===== config.mk =====
export PLATFORM = ihp-sg13g2
export DESIGN_NAME = button_event
export DESIGN_NICKNAME = d
export VERILOG_FILES = /design/src/rtl/timer_pkg.sv /design/src/rtl/hold_counter.sv /design/src/rtl/button_event.sv
export SDC_FILE = /design/constraint.sdc
export NUM_CORES = 1
export LEC_CHECK = 0
export BUFFER_PORTS_ARGS = -buffer_cell sg13g2_buf_2
export CORE_UTILIZATION = 54
export CTS_CLUSTER_DIAMETER = 120
export DETAILED_ROUTE_END_ITERATION = 10
export PLACE_DENSITY = 0.77
export SLEW_MARGIN = 15
export SYNTH_ARGS = -nofsm -noshare
export SYNTH_HDL_FRONTEND = slang
export SYNTH_SLANG_ARGS = --single-unit

===== constraint.sdc =====
create_clock -name clk -period 1.3 [get_ports clk]
set_input_delay 0.195 -clock clk [delete_from_list [all_inputs] [get_ports clk]]
set_output_delay 0.195 -clock clk [all_outputs]
set_load 0.02 [all_outputs]

===== src/rtl/timer_pkg.sv =====
// Shared definitions for the 4-digit 7-segment timer: button FSM state
// encodings, system clock constants and millisecond/tick conversion helpers.
package timer_pkg;

  typedef enum logic [1:0] {
    S_ARM   = 2'd0,
    S_IDLE  = 2'd1,
    S_PRESS = 2'd2,
    S_HELD  = 2'd3
  } state_t;

  localparam int unsigned C_CLKFREQ   = 100_000_000;
  localparam int unsigned C_LONG_MS   = 1000;
  localparam int unsigned C_REPEAT_MS = 200;

  // Clock cycles in the given number of milliseconds.
  function automatic int unsigned ms_to_ticks(input int unsigned ms);
    return (C_CLKFREQ / 1000) * ms;
  endfunction

  // Clock cycles in the given number of microseconds.
  function automatic int unsigned us_to_ticks(input int unsigned us);
    return (C_CLKFREQ / 1_000_000) * us;
  endfunction

endpackage


===== src/rtl/hold_counter.sv =====
// Clearable, enable-gated up-counter with a terminal-count compare output.
// Clear has priority over enable; the compare value is supplied by the user.
module hold_counter #(
  parameter int unsigned CNT_W = 32
) (
  input  logic             clk,
  input  logic             rst_n,
  input  logic             i_clr,
  input  logic             i_en,
  input  logic [CNT_W-1:0] i_tc,
  output logic             o_tc
);

  logic [CNT_W-1:0] r_cnt;

  // Count register: synchronous reset, then clear, then increment.
  always_ff @(posedge clk) begin
    // NOTE: state registers use non-blocking assignments so every flop
    // samples pre-edge values regardless of block evaluation order.
    if (!rst_n)     r_cnt <= '0;
    else if (i_clr) r_cnt <= '0;
    else if (i_en)  r_cnt <= r_cnt + 1'b1;
  end

  assign o_tc = (r_cnt == i_tc);

endmodule


===== src/rtl/button_event.sv =====
// Turns a debounced button level into single-cycle press / release /
// short-click / long-press / auto-repeat pulses plus a held level.
module button_event
  import timer_pkg::*;
#(
  parameter int unsigned LONG_TICKS   = ms_to_ticks(C_LONG_MS),
  parameter int unsigned REPEAT_TICKS = ms_to_ticks(C_REPEAT_MS),
  parameter bit          REPEAT_EN    = 1'b1,
  parameter int unsigned CNT_W        = 32
) (
  input  logic clk,
  input  logic rst_n,
  input  logic btn_i,
  output logic press_o,
  output logic release_o,
  output logic short_o,
  output logic long_o,
  output logic repeat_o,
  output logic held_o
);

  localparam logic [CNT_W-1:0] L_LONG_TC   = CNT_W'(LONG_TICKS - 1);
  localparam logic [CNT_W-1:0] L_REPEAT_TC = CNT_W'(REPEAT_TICKS - 1);

  state_t           r_state;
  logic             r_press, r_release, r_short, r_long, r_repeat, r_held;
  logic             w_clr, w_en, w_tc;
  logic [CNT_W-1:0] w_tc_val;

  hold_counter #(.CNT_W(CNT_W)) u_hold_counter (
    .clk   (clk),
    .rst_n (rst_n),
    .i_clr (w_clr),
    .i_en  (w_en),
    .i_tc  (w_tc_val),
    .o_tc  (w_tc)
  );

  // Counter control: select the threshold for the current state and decide
  // whether the hold counter clears, counts, or (repeat disabled) saturates.
  always_comb begin
    // NOTE: every output of this block gets a default first so no path
    // leaves it unassigned, which would infer a latch.
    w_clr    = 1'b0;
    w_en     = 1'b0;
    w_tc_val = (r_state == S_HELD) ? L_REPEAT_TC : L_LONG_TC;
    case (r_state)
      S_PRESS: begin
        if (!btn_i || w_tc) w_clr = 1'b1;
        else                w_en  = 1'b1;
      end
      S_HELD: begin
        if (!btn_i)    w_clr = 1'b1;
        else if (w_tc) w_clr = REPEAT_EN;
        else           w_en  = 1'b1;
      end
      default: w_clr = 1'b1;
    endcase
  end

  // Button FSM with registered event pulses and held level.
  always_ff @(posedge clk) begin
    if (!rst_n) begin
      r_state   <= S_ARM;
      r_press   <= 1'b0;
      r_release <= 1'b0;
      r_short   <= 1'b0;
      r_long    <= 1'b0;
      r_repeat  <= 1'b0;
      r_held    <= 1'b0;
    end else begin
      r_press   <= 1'b0;
      r_release <= 1'b0;
      r_short   <= 1'b0;
      r_long    <= 1'b0;
      r_repeat  <= 1'b0;
      case (r_state)
        S_ARM: begin
          if (!btn_i) r_state <= S_IDLE;
        end
        S_IDLE: begin
          if (btn_i) begin
            r_state <= S_PRESS;
            r_press <= 1'b1;
          end
        end
        S_PRESS: begin
          if (!btn_i) begin
            r_release <= 1'b1;
            r_short   <= 1'b1;
            r_state   <= S_IDLE;
          end else if (w_tc) begin
            r_long  <= 1'b1;
            r_held  <= 1'b1;
            r_state <= S_HELD;
          end
        end
        S_HELD: begin
          if (!btn_i) begin
            r_release <= 1'b1;
            r_held    <= 1'b0;
            r_state   <= S_IDLE;
          end else if (REPEAT_EN && w_tc) begin
            r_repeat <= 1'b1;
          end
        end
        default: begin
          r_state <= S_ARM;
          r_held  <= 1'b0;
        end
      endcase
    end
  end

  assign press_o   = r_press;
  assign release_o = r_release;
  assign short_o   = r_short;
  assign long_o    = r_long;
  assign repeat_o  = r_repeat;
  assign held_o    = r_held;

endmodule

==> results of run 1 <==
## per-layer routing
layer   vias to the layer above  GRT usage  wire length, um
Metal5                        -          0                0
Metal2                      613      0.152             3120
Metal3                       15     0.0841             2040
Metal1                      864          -                -
Metal4                        0          0               73
## cell type report
type | instances | area, um^2 | area share
Tie cell | 40 | 290 | 0.0667
Clock buffer | 9 | 131 | 0.0300
Multi-Input combinational cell | 147 | 1550 | 0.356
Timing Repair Buffer | 47 | 394 | 0.0905
Inverter | 5 | 27.2 | 0.00625
Sequential cell | 40 | 1960 | 0.450
## cell usage in the layout, fill, tap and decap left out, types with 2 or more instances in the layout
cell type and n:
nor4_2 3, nand4_1 16, o21ai_1 4, and4_1 2, buf_2 16, nor2_2 4, buf_1 29, nand3_1 15
nand2_1 12, and3_1 3, xor2_1 22, or3_1 4, buf_4 10, tiehi 40, nor4_1 3, and2_1 3
dfrbpq_1 40, or2_1 2, nor2_1 31, xnor2_1 6, nor3_1 5, inv_1 5, a21oi_1 6
## through the flow
stage | total power [uW] | worst slack (ps) | setup TNS, ps | utilization | cell area (um^2)
final | 2210 | 35.9 | 0 | 0.668 | 4350
after global routing | 2290 | -119 | -2550 | 0.668 | 4350
after CTS | 2230 | 5.26 | 0 | 0.653 | 4250
after detailed placement | 1720 | -25.4 | -89.9 | 0.631 | 4110
after global placement | 1720 | 10.2 | 0 | 0.631 | 4110
after floorplan | 1710 | 59.2 | 0 | - | 3960
## logic make-up (layout without fill, tap and decap cells)
logic type             Yosys count  count (layout)  share of synthesized area
flip-flops                      40              40                      0.533
XOR/XNOR                        28              28                      0.111
buffers and inverters           12              61                     0.0454
AND/OR/NAND/NOR                106             106                      0.274
AO/OA/AOI/OAI                   13              13                     0.0346
other                            1              40                    0.00198
## path summary, 6_finish.rpt
kind / end / cells after the start
worst min register to register: u_hold_counter.r_cnt[31]$_SDFFE_PP0P_ / 2
worst min-delay path: release_o$_SDFF_PN0_ / 2
worst max register to register: u_hold_counter.r_cnt[25]$_SDFFE_PP0P_ / 8
worst max-delay path: u_hold_counter.r_cnt[25]$_SDFFE_PP0P_ / 8
## flip-flops by register name, indices dropped and copies added (netlist names)
register and flops:
r_state 2, repeat_o 1, release_o 1, long_o 1, u_hold_counter.r_cnt 32, press_o 1
held_o 1, short_o 1
## power by group through the flow
| stage | registers, uW | clock network (uW) | logic, uW |
|---|---|---|---|
| global route | 1670 | 586 | 38.4 |
| detailed placement | 1690 | 0 | 30.3 |
| CTS | 1670 | 530 | 30.4 |
| global placement | 1690 | 0 | 30.1 |
| finish | 1670 | 510 | 33.6 |
| floorplan | 1690 | 0 | 20.2 |
## repair_timing
action | in CTS | in global routing
setup endpoints to repair | 27 | 31
resized for setup | 3 | 10
pin swaps | 1 | 15
hold endpoints to repair | 0 | 0
setup buffers | 1 | 9
gates cloned | 0 | 0
==> flow_metrics.tcl, run 1 <==
set metrics [dict create \
    hold_ws_ps 147 \
    yosysTopAreaCell "dfrbpq_1" \
    cp-end-kind "flip-flop" \
    core_um2 6520 \
    row_count 21 \
    fillers 351 \
    synth.area.top_cells "dfrbpq_1 (53%), xor2_1 (8.7%), nor2_1 (6.1%)" \
    r2r_slack_ps 40 \
    yosysMostFrequentCell "dfrbpq_1" \
    cts_hold_buf 0 \
    place.gp.congestion 0.436 \
    cts_root_buffer "buf_4" \
    drtIter0Drc 94 \
    period_share 0.972 \
    relSlewSlack 0.911 \
    crit_fanout 7 \
    path_common_cell "buf_1" \
    grt.overflow.total 0 \
    die_w_um 117 \
    drv_fanout 0 \
    synth-seq-cells 40 \
    antennaDiodeCount 0 \
    dieArea_um2 13800 \
    cpPeakStageDelay_ps 220 \
    p_sw_uw 284 \
    num_vias 1492 \
    clk_pin_slew_ps 40 \
    final-setup-viol-count 0 \
    outcome "completed" \
    fin_crit_ps 1260 \
    remaining_drc_errors 0 \
    cts_sinks 40 \
    route.final.wire_length_um 5240 \
    first_global_vias 1542 \
    critPathBufInv 3 \
    power.internal_uw 1930 \
    ir_worst_vdd_v 0.00302 \
    hold_path_class "input port to flip-flop" \
    skew_ps 3.24 \
    cts_tree "built" \
    stdcell_count 288 \
    power_density_nw_per_um2 508 \
    dpl.cell_count 270 \
    worstMarginPinSlew_ps 223 \
    cts_max_level 3 \
    area_growth_pct 18.5 \
    initial_core_util 0.564 \
    syn-cell-area_um2 3670 \
    cp_slowest_cell "nand4_1" \
    grt_max_degree 9 \
    io_buffers 8 \
    dr.pass1.iters 4 \
    synthTopCellsByCount "dfrbpq_1 (40), nor2_1 (31), xor2_1 (22)" \
    hp-start "btn_i" \
    reg2reg_from "u_hold_counter.r_cnt[7]$_SDFFE_PP0P_" \
    fmax_ghz 0.791 \
    required_ps 1410 \
    cts_made_buffers 9 \
    synth_top_area_share 0.533 \
    cp_data_arrival_time_ps 1380 \
    ant_nets 0 \
    yosys_warnings 1 \
    final-max-slew-violation-count 0 \
    worstSkewPairLatency_ps 220 \
    grt_pass1_wl_um 8730 \
    p_clk_frac 0.230 \
    pwr-share-comb 0.015 \
    syn_area_per_cell_um2 18.4 \
    nNetsFinal 293 \
    layout-drive-gt1-share 0.128 \
    hold_violations 0 \
    tap_cells 0 \
    synth.distinct_cells 27 \
    p_leak_uw 0.146 \
    grt_use_total 0.0567 \
    post_drt_wl_per_cell_um 18.2 \
    p_sw_frac 0.128 \
    cp_cell_sequence "nand4_1, buf_1, or2_1, nor4_2, a21o_2, buf_2, buf_1, nor2_1" \
    path_delay_family "simple AND/OR/NAND/NOR gates" \
    rsz0062_at_grt "yes" \
    maxCapViolCount 0 \
    path_class "flip-flop to flip-flop" \
    antenna_found_initial 0 \
    power_frac_seq 0.754 \
    synth_ff_type "dfrbpq_1" \
    ys_seq_area_frac 0.533 \
    num_io_pins 9 \
    clock_path_buffers 2 \
    dieHeight_um 117 \
    vias_per_cell 5.18 \
    dpl.hpwl_um 3850 \
    startpoint_type "flip-flop" \
    critPathLaunch "u_hold_counter.r_cnt[7]$_SDFFE_PP0P_" \
    synthCells 200 \
]
Note: power is estimated with default switching activity, not from simulation.
==> run 2, diff against run 1 <==
--- a/config.mk
+++ b/config.mk
@@ -6,10 +6,11 @@
 export NUM_CORES = 1
 export LEC_CHECK = 0
 export BUFFER_PORTS_ARGS = -buffer_cell sg13g2_buf_2
-export CORE_UTILIZATION = 54
+export CORE_UTILIZATION = 56
+export CTS_BUF_LIST = sg13g2_buf_8
 export CTS_CLUSTER_DIAMETER = 120
 export DETAILED_ROUTE_END_ITERATION = 10
-export PLACE_DENSITY = 0.77
+export PLACE_DENSITY = 0.79
 export SLEW_MARGIN = 15
 export SYNTH_ARGS = -nofsm -noshare
 export SYNTH_HDL_FRONTEND = slang
==> flow_metrics.tcl, run 2 (synthesis gave the netlist of run 1 again) <==
set metrics [dict create \
    reg_top3 "u_hold_counter.r_cnt: 32 flops, r_state: 2 flops" \
    cts_max_level 3 \
    stdcell_count 285 \
    crit_fanout 7 \
    hold_path_class "input port to flip-flop" \
    dpl.hpwl_um 4020 \
    worstMarginPinSlew_ps 222 \
    fin_crit_ps 1250 \
    hold_violations 0 \
    ir_worst_vdd_v 0.00357 \
    grt_max_degree 9 \
    first_global_vias 1507 \
    largest_reg_flops 32 \
    wl_metal2_um 3150 \
    drv_fanout 0 \
    relSlewSlack 0.911 \
    skew_ps 1.98 \
    wl_metal3_um 2050 \
    worstSkewPairLatency_ps 170 \
    tap_cells 0 \
    num_io_pins 9 \
    wl_metal4_um 171 \
    dieArea_um2 13500 \
    max_flop_register "u_hold_counter.r_cnt" \
    r2r_slack_ps 50 \
    required_ps 1350 \
    fillers 317 \
    top_layer "Metal4" \
    layout_common_cells "tiehi (40), dfrbpq_1 (38), nor2_1 (31), buf_1 (29), xor2_1 (22)" \
    area_growth_pct 19.7 \
    ant_nets 0 \
    fmax_ghz 0.801 \
    antenna_found_initial 0 \
    multi_input_area_um2 1550 \
    layout_commonest_cell "tiehi" \
    cts_made_buffers 9 \
    cts_root_buffer "buf_8" \
    path_class "flip-flop to flip-flop" \
    vias_per_cell 5.40 \
    cts_sinks 40 \
    grt_pass1_wl_um 8620 \
    cts_hold_buf 0 \
    rsz0062_at_grt "yes" \
    hold_ws_ps 202 \
    outcome "completed" \
    num_vias 1540 \
    drtIter0Drc 77 \
    io_buffers 8 \
    cp_data_arrival_time_ps 1290 \
    tns_ps 0 \
    final-setup-viol-count 0 \
    maxCapViolCount 0 \
    remaining_drc_errors 0 \
    grt.overflow.total 0 \
    antennaDiodeCount 0 \
    p_leak_uw 0.143 \
    core_um2 6400 \
    period_share 0.960 \
    cp_cell_sequence "nand4_1, nor4_2, buf_1, nand3_1, buf_2, or3_1, a21oi_1" \
    grt_use_total 0.0575 \
    initial_core_util 0.574 \
    startpoint_type "flip-flop" \
    row_count 21 \
    place.gp.congestion 0.452 \
    die_w_um 116 \
    final_util 0.687 \
    post_drt_wl_per_cell_um 18.8 \
    dieHeight_um 116 \
    dpl.cell_count 273 \
    route.final.wire_length_um 5370 \
    final-max-slew-violation-count 0 \
    cp_slowest_cell "dfrbpq_1" \
    clock_path_buffers 2 \
    dr.pass1.iters 4 \
    regArea_um2 1960 \
    power_density_nw_per_um2 572 \
    p_total_uw 2520 \
    cp-end-kind "flip-flop" \
    nNetsFinal 290 \
    layout-drive-gt1-share 0.123 \
    cts_tree "built" \
    cpPeakStageDelay_ps 240 \
    clk_pin_slew_ps 30 \
]
[run 2: cell types whose count changed in the layout (fill, tap and decap cells not counted)]
cell	before	now
a21oi_1	6	7
a21oi_2	1	0
buf_2	16	14
buf_4	10	1
buf_8	1	9
dfrbpq_1	40	38
dfrbpq_2	0	2
nand2_1	12	13
nand2_2	1	0
nor4_1	3	2
nor4_2	3	4
[run 2: area by class of cell]
type	instances	area share
clock buffers	9	0.0483
inverters	5	0.00619
multi-input cells	147	0.353
flip-flops and latches	40	0.446
tie cells	40	0.0660
repair buffers	44	0.0800
[run 2: stage by stage]
stage / instance area (um^2) / setup slack [ps]
final: 4400 / 52.1
after global routing: 4400 / -29.4
after CTS: 4350 / 2.61
after detailed placement: 4130 / -55.5
after global placement: 4130 / -34.2
after floorplan: 3960 / 59.2
[run 2: final timing paths]
kind | end | startpoint | cells past startpoint
worst max-delay path | u_hold_counter.r_cnt[31]$_SDFFE_PP0P_ | u_hold_counter.r_cnt[9]$_SDFFE_PP0P_ | 7
worst min-delay path | release_o$_SDFF_PN0_ | btn_i | 2
worst max register to register | u_hold_counter.r_cnt[31]$_SDFFE_PP0P_ | u_hold_counter.r_cnt[9]$_SDFFE_PP0P_ | 7
worst min register to register | u_hold_counter.r_cnt[31]$_SDFFE_PP0P_ | u_hold_counter.r_cnt[31]$_SDFFE_PP0P_ | 2
[run 2: routing by layer]
metal | track usage | vias to the layer above
Metal5 | 0 | -
Metal4 | 0.00105 | 0
Metal3 | 0.0812 | 30
Metal2 | 0.158 | 652
Metal1 | - | 858
[run 2: timing repair]
| action | in CTS | in global routing |
|---|---|---|
| setup buffers | 0 | 3 |
| endpoints found under the setup margin | 17 | 33 |
| resized for setup | 2 | 7 |
| pin swaps | 1 | 4 |
[run 2: where the power goes]
group | internal, uW | switching [uW]
Sequential | 1670 | 1.16
Combinational | 6.51 | 26.4
Clock | 507 | 303
[run 2: critical path: cells and delay by family (launching register included)]
family	cells	cell delay (ps)
simple gates	4	580
flops	1	240
buf+inv	2	250
compound gates	1	70
==> run 3, diff against run 2 <==
--- a/config.mk
+++ b/config.mk
@@ -5,11 +5,11 @@
 export SDC_FILE = /design/constraint.sdc
 export NUM_CORES = 1
 export LEC_CHECK = 0
-export BUFFER_PORTS_ARGS = -buffer_cell sg13g2_buf_2
-export CORE_UTILIZATION = 56
+export CORE_UTILIZATION = 57
 export CTS_BUF_LIST = sg13g2_buf_8
 export CTS_CLUSTER_DIAMETER = 120
 export DETAILED_ROUTE_END_ITERATION = 10
+export DONT_BUFFER_PORTS = 1
 export PLACE_DENSITY = 0.79
 export SLEW_MARGIN = 15
 export SYNTH_ARGS = -nofsm -noshare
==> constraint.sdc (replaced) <==
create_clock -name clk -period 1.3 [get_ports clk]
set_input_delay 0.065 -clock clk [delete_from_list [all_inputs] [get_ports clk]]
set_output_delay 0.065 -clock clk [all_outputs]
set_load 0.02 [all_outputs]
==> flow_metrics.tcl, run 3 (synthesis gave the netlist of run 1 again) <==
set metrics [dict create \
    outcome "completed" \
    antenna_found_initial 0 \
    dr.pass1.iters 4 \
    fmax_ghz 0.797 \
    vias_per_cell 5.59 \
    nNetsFinal 293 \
    period_share 0.965 \
    cpPeakStageDelay_ps 190 \
    dpl.hpwl_um 3950 \
    num_vias 1609 \
    grt_max_degree 9 \
    hold_ws_ps 8.23 \
    path_common_cell "buf_2" \
    path_class "flip-flop to flip-flop" \
    dpl.cell_count 262 \
    layout-drive-gt1-share 0.122 \
    row_count 20 \
    post_drt_wl_per_cell_um 19.1 \
    rsz0062_at_grt "yes" \
    crit_fanout 7 \
    die_w_um 115 \
    cp_cell_sequence "nand4_1, buf_2, nor4_2, buf_2, nand3_1, buf_2, or3_1, a21oi_2" \
    num_io_pins 9 \
    place_area_um2 4050 \
    ant_nets 0 \
    grt_use_total 0.0605 \
    power_density_nw_per_um2 559 \
    clk_pin_slew_ps 30 \
    final_util 0.744 \
    drv_fanout 0 \
    cp-end-kind "flip-flop" \
    first_global_vias 1545 \
    cts_tree "built" \
    io_buffers 0 \
    cts_made_buffers 9 \
    relSlewSlack 0.916 \
    worstSkewPairLatency_ps 170 \
    final-setup-viol-count 0 \
    fin_crit_ps 1260 \
    maxCapViolCount 0 \
    route.final.wire_length_um 5500 \
    reg_top3 "u_hold_counter.r_cnt: 32 flops, r_state: 2 flops" \
    hold_violations 0 \
    dieArea_um2 13300 \
    cp_data_arrival_time_ps 1310 \
    required_ps 1350 \
    grt.overflow.total 0 \
    dieHeight_um 115 \
    worstMarginPinSlew_ps 211 \
    largest_reg_flops 32 \
    area_growth_pct 22.0 \
    core_um2 6020 \
    wl_metal3_um 2120 \
    p_leak_uw 0.117 \
    place.gp.congestion 0.453 \
    final-max-slew-violation-count 0 \
    max_flop_register "u_hold_counter.r_cnt" \
    final_area_um2 4480 \
    drtIter0Drc 90 \
    layout_common_cells "tiehi (40), dfrbpq_1 (36), buf_1 (34), nor2_1 (31), xor2_1 (22)" \
    tap_cells 0 \
    cp_slowest_cell "dfrbpq_1" \
    path_delay_family "simple AND/OR/NAND/NOR gates" \
    initial_core_util 0.610 \
    fillers 274 \
    layout_commonest_cell "tiehi" \
    antennaDiodeCount 0 \
    clock_path_buffers 2 \
    ir_worst_vdd_v 0.00710 \
    remaining_drc_errors 0 \
    cts_max_level 3 \
    wl_metal2_um 3120 \
    stdcell_count 288 \
    startpoint_type "flip-flop" \
    cts_sinks 40 \
    skew_ps 4.24 \
    wl_metal4_um 271 \
    hold_path_class "input port to flip-flop" \
    critPathBufInv 3 \
    cts_root_buffer "buf_8" \
    grt_pass1_wl_um 8980 \
]
## run 3: power breakdown
part	switching, uW	internal, uW	total [uW]
registers	2.53	1670	1680
clock network	292	507	798
logic	24.4	8.26	32.7
## run 3: area by class of cell
type	count	area, um^2	area share
clock buffers	9	212	0.0474
inverters	5	27.2	0.00607
multi-input cells	147	1570	0.350
flip-flops and latches	40	1970	0.439
tie cells	40	290	0.0648
repair buffers	47	417	0.0931
## run 3: worst paths after layout
kind                                                            start                                    end  slack (ps)  cells past startpoint
worst max-delay path             u_hold_counter.r_cnt[3]$_SDFFE_PP0P_  u_hold_counter.r_cnt[31]$_SDFFE_PP0P_          40                      8
worst min-delay path                                            rst_n                r_state[1]$_SDFFE_PN0P_           8                      2
worst min register to register  u_hold_counter.r_cnt[31]$_SDFFE_PP0P_  u_hold_counter.r_cnt[31]$_SDFFE_PP0P_         340                      2
worst max register to register   u_hold_counter.r_cnt[3]$_SDFFE_PP0P_  u_hold_counter.r_cnt[31]$_SDFFE_PP0P_          40                      8
## run 3: worst register-to-register path, delay by kind of cell (launching register included)
kind | cells | stage delay [ps]
and+or+nand+nor | 4 | 510
AOI/OAI and AO/OA | 1 | 70
DFF | 1 | 190
buffers and inverters | 3 | 370
## run 3: layer usage
layer   vias to the layer above  GRT usage  share of wire
Metal4                        0          0          0.049
Metal5                        -          0              0
Metal2                      700      0.171           0.57
Metal1                      866          -              -
Metal3                       43     0.0825           0.38
## run 3: through the flow
| step | total power [uW] | TNS (ps) | worst slack [ps] |
|---|---|---|---|
| floorplan | 1710 | 0 | 59.2 |
| global placement | 1710 | -188 | -64.4 |
| detailed placement | 1710 | -334 | -83.5 |
| CTS | 2520 | 0 | 2.77 |
| global route | 2580 | -104 | -23.4 |
| finish | 2510 | 0 | 44.9 |
## run 3: timing repair
item                                    4_1_cts  5_1_grt
gates resized for setup                       5       11
endpoints found under the setup margin       27       34
gates cloned                                  0        0
hold buffers                                  3        0
setup buffers                                 4       11
hold endpoints to repair                      7        0
pin swaps                                     2       11
